$ cat config.mk
export PLATFORM = ihp-sg13g2
export DESIGN_NAME = mem_data_formatter
export DESIGN_NICKNAME = d
export VERILOG_FILES = /design/src/rtl/mem_data_formatter.sv
export SDC_FILE = /design/constraint.sdc
export NUM_CORES = 1
export LEC_CHECK = 0
export BUFFER_PORTS_ARGS = -buffer_cell sg13g2_buf_4
export CAP_MARGIN = 20
export CORE_UTILIZATION = 35
export CTS_CLUSTER_SIZE = 7
export DETAILED_ROUTE_END_ITERATION = 12
export GPL_ROUTABILITY_DRIVEN = 0
export GPL_TIMING_DRIVEN = 1
export PLACE_DENSITY = 0.76
export SLEW_MARGIN = 20
export SYNTH_ARGS = -nofsm -noshare
export SYNTH_HDL_FRONTEND = slang
export SYNTH_SLANG_ARGS = --single-unit
$ cat constraint.sdc
create_clock -name clk -period 2.09 [get_ports clk]
set_input_delay 0.209 -clock clk [delete_from_list [all_inputs] [get_ports clk]]
set_output_delay 0.209 -clock clk [all_outputs]
set_load 0.02 [all_outputs]
$ cat src/rtl/mem_data_formatter.sv
// Memory-stage data formatter: sizes store data, truncates and extends load data,
// and registers the selected write-back value.
module mem_data_formatter (
    input  logic        clk,
    input  logic        reset,
    input  logic [1:0]  Dsize,
    input  logic        loadext,
    input  logic        MemtoReg,
    input  logic        valid_in,
    input  logic [31:0] rData,
    input  logic [31:0] BusB,
    input  logic [31:0] ExecResult,
    output logic [31:0] store_data,
    output logic [31:0] load_data,
    output logic [31:0] wb_data,
    output logic        wb_valid
);

    typedef enum logic [1:0] {
        SIZE_BYTE = 2'b00,
        SIZE_HALF = 2'b01,
        SIZE_RSVD = 2'b10,
        SIZE_WORD = 2'b11
    } accessSize_t;

    function automatic logic [31:0] extender(input logic [15:0] val, input logic ext);
        return {{16{ext & val[15]}}, val};
    endfunction

    function automatic logic [31:0] extender_8(input logic [7:0] val, input logic ext);
        return {{24{ext & val[7]}}, val};
    endfunction

    function automatic logic [31:0] mux_2to1_32(input logic [31:0] a, input logic [31:0] b,
                                                input logic sel);
        return sel ? b : a;
    endfunction

    accessSize_t accessSize;
    logic [31:0] wbNext;

    assign accessSize = accessSize_t'(Dsize);

    always_comb begin
        load_data = 32'h0000_0000;
        unique case (accessSize)
            SIZE_BYTE: load_data = extender_8(rData[7:0], loadext);
            SIZE_HALF: load_data = extender(rData[15:0], loadext);
            SIZE_RSVD: load_data = 32'h0000_0000;
            SIZE_WORD: load_data = rData;
            default:   load_data = 32'h0000_0000;
        endcase
    end

    // Stores are never sign-extended, so the extension control is tied low.
    always_comb begin
        store_data = 32'h0000_0000;
        unique case (accessSize)
            SIZE_BYTE: store_data = extender_8(BusB[7:0], 1'b0);
            SIZE_HALF: store_data = extender(BusB[15:0], 1'b0);
            SIZE_RSVD: store_data = 32'h0000_0000;
            SIZE_WORD: store_data = BusB;
            default:   store_data = 32'h0000_0000;
        endcase
    end

    assign wbNext = mux_2to1_32(ExecResult, load_data, MemtoReg);

    // Captures every cycle regardless of valid_in; consumers qualify with wb_valid.
    always_ff @(posedge clk or posedge reset) begin
        if (reset) begin
            wb_data  <= 32'h0000_0000;
            wb_valid <= 1'b0;
        end else begin
            wb_data  <= wbNext;
            wb_valid <= valid_in;
        end
    end

endmodule

==> results.cfg, run 1 <==
[status]
status = finished, final reports clean

[clock_network]
numCtsBuffers = 9
postCtsSetupBuffers = 0
cts_tree = built
ctsHoldBuffers = 0
cts_sinks = 33
htree_levels = 3
cts_resized = 0
cts_root_buffer = buf_4
clk_path_buf_depth = 2
clkTransAtPathRegs_ns = 0.04

[sta]
setup_slack_ns = 0.551
setup_tns_ns = 0
setup_viol_count_final = 0
tightest_slew_ns = 0.231
max_freq_mhz = 650
drv_fanout = 0
rsz0062_at_grt = false
hold_slack_ns = 0.0774
slew_headroom = 0.908
period_share = 0.736
hold_viol = 0
finalMaxSlewViolations = 0
post-route-min-period_ns = 1.54

[pwr]
power_density_mw_per_mm2 = 269
vdd.ir_drop.worst_mv = 3.85
report.power.total_w = 0.00167
p_leak_nw = 239

[worst_setup_path]
critPathMaxFanout = 8
endpoint_kind = primary output
crit_arrival_ns = 1.33
crit_required_ns = 1.88
cp-start-kind = primary input
setup.worst_path.class = primary input to primary output

[grt]
grt_antenna_before_repair = 0
grt_pass1_wl_mm = 17.1
grt_start_max_net_pins = 9
grt_use_total = 0.0937
grt_use_metal2 = 0.238
top_usage_layer = Metal2
grtUsagemetal3 = 0.143
use_metal4 = 0.00716
grt-ovfl-total = 0
grt_pass1_vias = 2198

[route]
routed_wl_mm = 11.8
dr.pass1.iters = 4
routedWlPerCell_um = 27.8
vias_per_cell = 4.76
ant_nets = 0
drc_errors = 0
drt_iter0_drc = 62
vias = 2014

[synthesis]
synth_fp_nets = 303
avgSynthCellArea_um2 = 16.1
synthCells = 200
synth_area_mm2 = 0.00322
synth-seq-area-share = 0.502
ys_ff_latch = 33
ys_types = 15
ys_warn_count = 1

[place]
port_buffers = 199
post-place-ws_ns = 0.558
dp_cells = 407
place_hpwl_mm = 10.5

[finish]
area_growth_pct = 93.0
nNetsFinal = 521
antenna_cells = 0
layout_commonest_cell = buf_4
final_cell_count_no_fill = 423
final_cell_mix = buf_4 (208), and2_1 (39), dfrbpq_1 (33)
final_layout_size_suffix_gt1_frac = 0.504

[floorplan]
dieArea_mm2 = 0.0172
die_y_um = 131
dieWidth_um = 131
io_pins = 200
initial_core_util = 0.357
num_rows = 25
n_tap_cell = 0
core_mm2 = 0.00903

[run]
maxCapViolCount = 0

[min_path]
hold_path_class = primary input to flip-flop
kinds of logic (layout without fill, tap and decap cells):
logic type,count (synthesis),after routing,share of synthesized area
mux,9,9,0.0507
compound gates,48,48,0.148
simple gates,68,68,0.183
flops,33,33,0.502
buf+inv,42,265,0.117
cell type report:
cell class	instances	area, um2
Multi-Input combinational cell	125	1230
Clock buffer	9	131
Sequential cell	33	1620
Timing Repair Buffer	224	3070
Inverter	25	136
Fill cell	459	2800
Clock inverter	7	38.1
layer usage:
metal | wire length (um) | up-vias | share of wire
Metal5 | 0 | - | 0
Metal4 | 294 | 0 | 0.025
Metal3 | 5080 | 35 | 0.43
Metal2 | 6390 | 866 | 0.54
Metal1 | - | 1113 | -
through the flow:
| stage | util | cell area [um2] |
|---|---|---|
| final | 0.689 | 6220 |
| after global routing | 0.689 | 6220 |
| after CTS | 0.689 | 6220 |
| after detailed placement | 0.671 | 6050 |
| after global placement | 0.671 | 6050 |
| after floorplan | - | 3220 |
flip-flops by register name (all words and copies together), names as in the netlist:
name and cells:
wb_data 32, wb_valid 1
power by group:
| group | total (W) | switching [W] | internal [W] |
|---|---|---|---|
| clock network | 0.000323 | 0.000155 | 0.000168 |
| logic | 0.000447 | 0.000197 | 0.000250 |
| registers | 0.000905 | 0.00000950 | 0.000896 |
| total | 0.00167 | 0.000362 | 0.00131 |
final timing paths:
check	from	to	slack, ns	cells past startpoint
worst max-delay path	Dsize[0]	load_data[27]	0.55	8
min in group asynchronous	reset	wb_data[27]	0.29	2
max in group asynchronous	reset	wb_data[2]	1.25	4
worst min-delay path	valid_in	wb_valid	0.08	1
synthesized netlist by cell type:
| cell type | count | area share |
|---|---|---|
| nor2b_2 | 2 | 0.0079 |
| inv_1 | 25 | 0.042 |
| and2_2 | 2 | 0.0068 |
| buf_2 | 4 | 0.011 |
| a22oi_1 | 24 | 0.081 |
| buf_8 | 3 | 0.022 |
| buf_4 | 3 | 0.014 |
| dfrbpq_1 | 33 | 0.50 |
| buf_16 | 1 | 0.014 |
| and2_1 | 39 | 0.11 |
| nor2_1 | 24 | 0.054 |
| a21oi_1 | 24 | 0.068 |
| mux2_1 | 9 | 0.051 |
| nand2b_2 | 1 | 0.0045 |
| buf_1 | 6 | 0.014 |
critical path, cell delays in order:
cell and delay (ns):
buf_4 0.08, buf_1 0.16, and2_1 0.19, buf_1 0.18, buf_1 0.19, a22oi_1 0.14
inv_1 0.06, buf_4 0.11
No activity file was read; power rests on OpenSTA's default activity.
==> run 2, diff against run 1 <==
--- a/config.mk
+++ b/config.mk
@@ -12,7 +12,7 @@
 export DETAILED_ROUTE_END_ITERATION = 12
 export GPL_ROUTABILITY_DRIVEN = 0
 export GPL_TIMING_DRIVEN = 1
-export PLACE_DENSITY = 0.76
+export PLACE_DENSITY = 0.79
 export SLEW_MARGIN = 20
 export SYNTH_ARGS = -nofsm -noshare
 export SYNTH_HDL_FRONTEND = slang
==> constraint.sdc (replaced) <==
create_clock -name clk -period 1.3 [get_ports clk]
set_input_delay 0.13 -clock clk [delete_from_list [all_inputs] [get_ports clk]]
set_output_delay 0.13 -clock clk [all_outputs]
set_load 0.02 [all_outputs]
==> run 2 against run 1 <==
Compared with the run above: non-clock buffer count rose by 5; global-route usage increased by 0.16 points; count of clock-buffer cells in the layout unchanged; first-iteration DRC count increased by 95%; wire length grew 1.4%.
==> results.cfg, run 2 (synthesized netlist as in run 1, its figures left out) <==
[clock_network]
clkTransAtPathRegs_ns = 0.04
ctsHoldBuffers = 1
cts_sinks = 33
postCtsSetupBuffers = 0
htree_levels = 3
cts_tree = built
clk_path_buf_depth = 2
cts_root_buffer = buf_4
numCtsBuffers = 9
cts_resized = 0

[worst_setup_path]
crit_arrival_ns = 0.93
crit_slowest_cell = mux2_1
endpoint_kind = primary output
critPathMostFrequentCell = buf_4
crit_chain = buf_4 > mux2_1 > buf_1 > a22oi_1 > inv_1 > buf_4
critPathMaxFanout = 8
setup.worst_path.class = primary input to primary output
crit_required_ns = 1.17
cpPeakStageDelay_ns = 0.23
cp-start-kind = primary input

[finish]
regMostFlops = wb_data
antenna_cells = 0
final_layout_size_suffix_gt1_frac = 0.502
final_cell_mix = buf_4 (208), and2_1 (39), dfrbpq_1 (33)
nNetsFinal = 526
largest_reg_flops = 32
fill_cells = 460
layout_commonest_cell = buf_4
area_growth_pct = 94.5
largestRegisters = wb_data (32), wb_valid (1)

[min_path]
min_from = ExecResult[14]
hold_depth = 3
whs_endpoint = wb_data[14]
hold_path_class = primary input to flip-flop

[sta]
post-route-min-period_ns = 1.06
setup_slack_ns = 0.244
period_share = 0.812
rsz0062_at_grt = false
slew_headroom = 0.913
setup_viol_count_final = 0
max_freq_mhz = 947
hold_viol = 0
finalMaxSlewViolations = 0
setup_tns_ns = 0
tightest_slew_ns = 0.218
drv_fanout = 0

[place]
place_hpwl_mm = 10.5
post-place-ws_ns = 0.253
port_buffers = 199

[pwr]
vdd.ir_drop.worst_mv = 4.63
internal-power_w = 0.00212
power.switching_w = 0.000596
comb_power_share = 0.268
seq_power_share = 0.537
power_density_mw_per_mm2 = 432
p_leak_nw = 237
p_clk_frac = 0.196
p_sw_frac = 0.220

[floorplan]
initial_core_util = 0.357
num_rows = 25
dieArea_mm2 = 0.0172
die_y_um = 131
io_pins = 200
dieWidth_um = 131
core_mm2 = 0.00903
n_tap_cell = 0

[route]
routedWlPerCell_um = 27.9
routed_wl_mm = 11.9
ant_nets = 0
drc_errors = 0
vias = 2066
dr.pass1.iters = 4
drt_iter0_drc = 121
vias_per_cell = 4.83

[grt]
grt_use_total = 0.0953
grt_start_max_net_pins = 9
grt_pass1_wl_mm = 17.5
grt_pass1_vias = 2207
grt_antenna_before_repair = 0
grt-ovfl-total = 0

[status]
status = finished, final reports clean

[run]
maxCapViolCount = 0
## run 2: cell types whose count changed in the layout (fill, tap and decap cells not counted), sizes merged
| cell | before | now |
|---|---|---|
| buf | 233 | 237 |
| dlygate4sd3 | 0 | 1 |
## run 2: critical path: cells and delay by family
family | cells | cell delay, ns
buffers and inverters | 4 | 0.41
AOI/OAI and AO/OA | 1 | 0.15
muxes | 1 | 0.23
## run 2: worst max-delay path by stage
stage	startpoint	to	slack (ns)	cells past startpoint
2_1_floorplan	reset	wb_data[0]	0.39	1
3_3_place_gp	Dsize[1]	store_data[17]	0.28	6
3_5_place_dp	Dsize[0]	load_data[25]	0.25	6
4_1_cts	Dsize[0]	load_data[26]	0.24	6
5_1_grt	Dsize[0]	load_data[26]	0.16	6
6_report	Dsize[0]	load_data[25]	0.24	6
## run 2: layout make-up
type,count,area (um2),share of cell area
clock buffers,9,131,0.0208
clock inverters,7,38.1,0.00607
inverters,25,136,0.0217
multi-input cells,125,1230,0.196
flip-flops and latches,33,1620,0.258
repair buffers,229,3120,0.497
## run 2: per-stage QoR
| stage | util | cells | area, um2 | power [W] | hold WS (ns) |
|---|---|---|---|---|---|
| 2_1_floorplan | - | 200 | 3220 | 0.00176 | 0.162 |
| 3_3_place_gp | 0.674 | 411 | 6090 | 0.00219 | 0.222 |
| 3_5_place_dp | 0.674 | 411 | 6090 | 0.00220 | 0.223 |
| 4_1_cts | 0.695 | 428 | 6270 | 0.00273 | 0.0667 |
| 5_1_grt | 0.695 | 428 | 6270 | 0.00282 | 0.0620 |
| 6_report | 0.695 | 428 | 6270 | 0.00271 | 0.0761 |
## run 2: routing by layer
layer	part of all wire	vias up	global-route usage	wire length [um]
Metal1	-	1127	-	-
Metal2	0.58	911	0.263	6950
Metal3	0.41	28	0.136	4850
Metal4	0.011	0	0	136
Metal5	0	-	0	0
## run 2: power by group through the flow
stage	Clock, W	Sequential, W	Combinational [W]
global route	0.000589	0.00146	0.000774
finish	0.000530	0.00145	0.000726
global placement	0	0.00147	0.000720
detailed placement	0	0.00147	0.000728
CTS	0.000544	0.00146	0.000733
floorplan	0	0.00152	0.000240
==> run 3, diff against run 2 <==
--- a/config.mk
+++ b/config.mk
@@ -12,7 +12,7 @@
 export DETAILED_ROUTE_END_ITERATION = 12
 export GPL_ROUTABILITY_DRIVEN = 0
 export GPL_TIMING_DRIVEN = 1
-export PLACE_DENSITY = 0.79
+export PLACE_DENSITY = 0.76
 export SLEW_MARGIN = 20
 export SYNTH_ARGS = -nofsm -noshare
 export SYNTH_HDL_FRONTEND = slang
==> constraint.sdc (replaced) <==
create_clock -name clk -period 0.99 [get_ports clk]
set_input_delay 0.099 -clock clk [delete_from_list [all_inputs] [get_ports clk]]
set_output_delay 0.099 -clock clk [all_outputs]
set_load 0.02 [all_outputs]
==> run 3 against run 2 <==
Compared with the run above: combinational power up 32%; count of clock-buffer cells in the layout is the same; via count grew 2.4%; flip-flop and latch count did not move; die area unchanged; cell count rose by 0.70%; clock power grew 30%; wire length is 1.2% lower; non-clock buffer count grew 3; core utilization up 0.48 points; critical path type unchanged; critical endpoint is now load_data[24]; largest cell class unchanged.
==> results.cfg, run 3 (synthesized netlist as in run 1, its figures left out) <==
[worst_setup_path]
endpoint_kind = primary output
crit_required_ns = 0.89
crit_arrival_ns = 0.81
setup.worst_path.class = primary input to primary output
critPathMaxFanout = 6
cp-startpoint = Dsize[0]
cp-start-kind = primary input

[pwr]
p_leak_nw = 234
report.power.total_w = 0.00356
power_density_mw_per_mm2 = 563
vdd.ir_drop.worst_mv = 4.97

[sta]
tightest_slew_ns = 0.235
setup_viol_count_final = 0
post-route-min-period_ns = 0.913
period_share = 0.922
slew_headroom = 0.906
setup_slack_ns = 0.0774
rsz0062_at_grt = false
hold_viol = 0
max_freq_mhz = 1100
drv_fanout = 0
finalMaxSlewViolations = 0
setup_tns_ns = 0

[grt]
grt_pass1_vias = 2179
grt_use_total = 0.0942
grt_antenna_before_repair = 0
grt-ovfl-total = 0
grt_pass1_wl_mm = 17.0
grt_start_max_net_pins = 9

[finish]
nNetsFinal = 529
area_growth_pct = 95.9
finish.utilization = 0.700
antenna_cells = 0
final_cell_mix = buf_4 (208), and2_1 (39), dfrbpq_1 (33)
final_layout_size_suffix_gt1_frac = 0.508
largestRegisters = wb_data (32), wb_valid (1)
largest_reg_flops = 32
layout_commonest_cell = buf_4
final_cell_count_no_fill = 431
regMostFlops = wb_data

[floorplan]
dieArea_mm2 = 0.0172
n_tap_cell = 0
core_mm2 = 0.00903
io_pins = 200
initial_core_util = 0.357
num_rows = 25
dieWidth_um = 131
die_y_um = 131

[clock_network]
htree_levels = 3
clkTransAtPathRegs_ns = 0.04
cts_root_buffer = buf_4
cts_sinks = 33
cts_tree = built
cts_resized = 0
numCtsBuffers = 9
clk_path_buf_depth = 2

[route]
dr.pass1.iters = 4
drt_iter0_drc = 89
drc_errors = 0
vias = 2115
routed_wl_mm = 11.8
ant_nets = 0
routedWlPerCell_um = 27.3
vias_per_cell = 4.91

[status]
status = finished, final reports clean

[place]
place_hpwl_mm = 10.5
post-place-ws_ns = 0.0823
port_buffers = 199
dp_cells = 414

[min_path]
hold_path_class = primary input to flip-flop
min_from = ExecResult[24]

[run]
maxCapViolCount = 0
[run 3: changes by cell type in the layout (fill, tap and decap cells not counted)]
cell	before	now
buf_8	0	1
buf_1	27	26
buf_2	2	5
[run 3: area by class of cell]
| cell class | count | area, um2 |
|---|---|---|
| Clock inverter | 7 | 38.1 |
| Sequential cell | 33 | 1620 |
| Multi-Input combinational cell | 125 | 1230 |
| Fill cell | 450 | 2710 |
| Timing Repair Buffer | 232 | 3160 |
| Clock buffer | 9 | 131 |
| Inverter | 25 | 136 |
[run 3: what timing repair did]
item	in CTS	in global routing
endpoints found under the hold margin	1	0
setup buffers	0	0
hold buffers	1	0
[run 3: final timing paths]
check,end,slack (ns),cells after the start
min in group asynchronous,wb_data[21],0.20,2
max,load_data[24],0.08,6
max in group asynchronous,wb_data[7],0.48,3
min,wb_data[24],0.04,3
[run 3: metal layers]
metal | track usage | wire [um] | vias up
Metal5 | 0 | 2 | -
Metal3 | 0.136 | 4930 | 46
Metal4 | 0 | 238 | 2
Metal2 | 0.256 | 6610 | 934
Metal1 | - | - | 1133
[run 3: where the power goes]
| group | switching, W | internal (W) |
|---|---|---|
| registers | 0.0000205 | 0.00189 |
| clock network | 0.000333 | 0.000354 |
| logic | 0.000418 | 0.000539 |
[run 3: critical path, cell delays in order]
cell	delay, ns
buf_4	0.08
mux2_1	0.21
buf_1	0.14
a22oi_1	0.13
inv_1	0.06
buf_4	0.09
[run 3: metrics by stage]
stage          cell area [um2]  hold slack, ns
2_1_floorplan             3220           0.131
5_1_grt                   6320          0.0104
4_1_cts                   6320          0.0286
3_3_place_gp              6130           0.192
6_report                  6320          0.0387
3_5_place_dp              6130           0.193
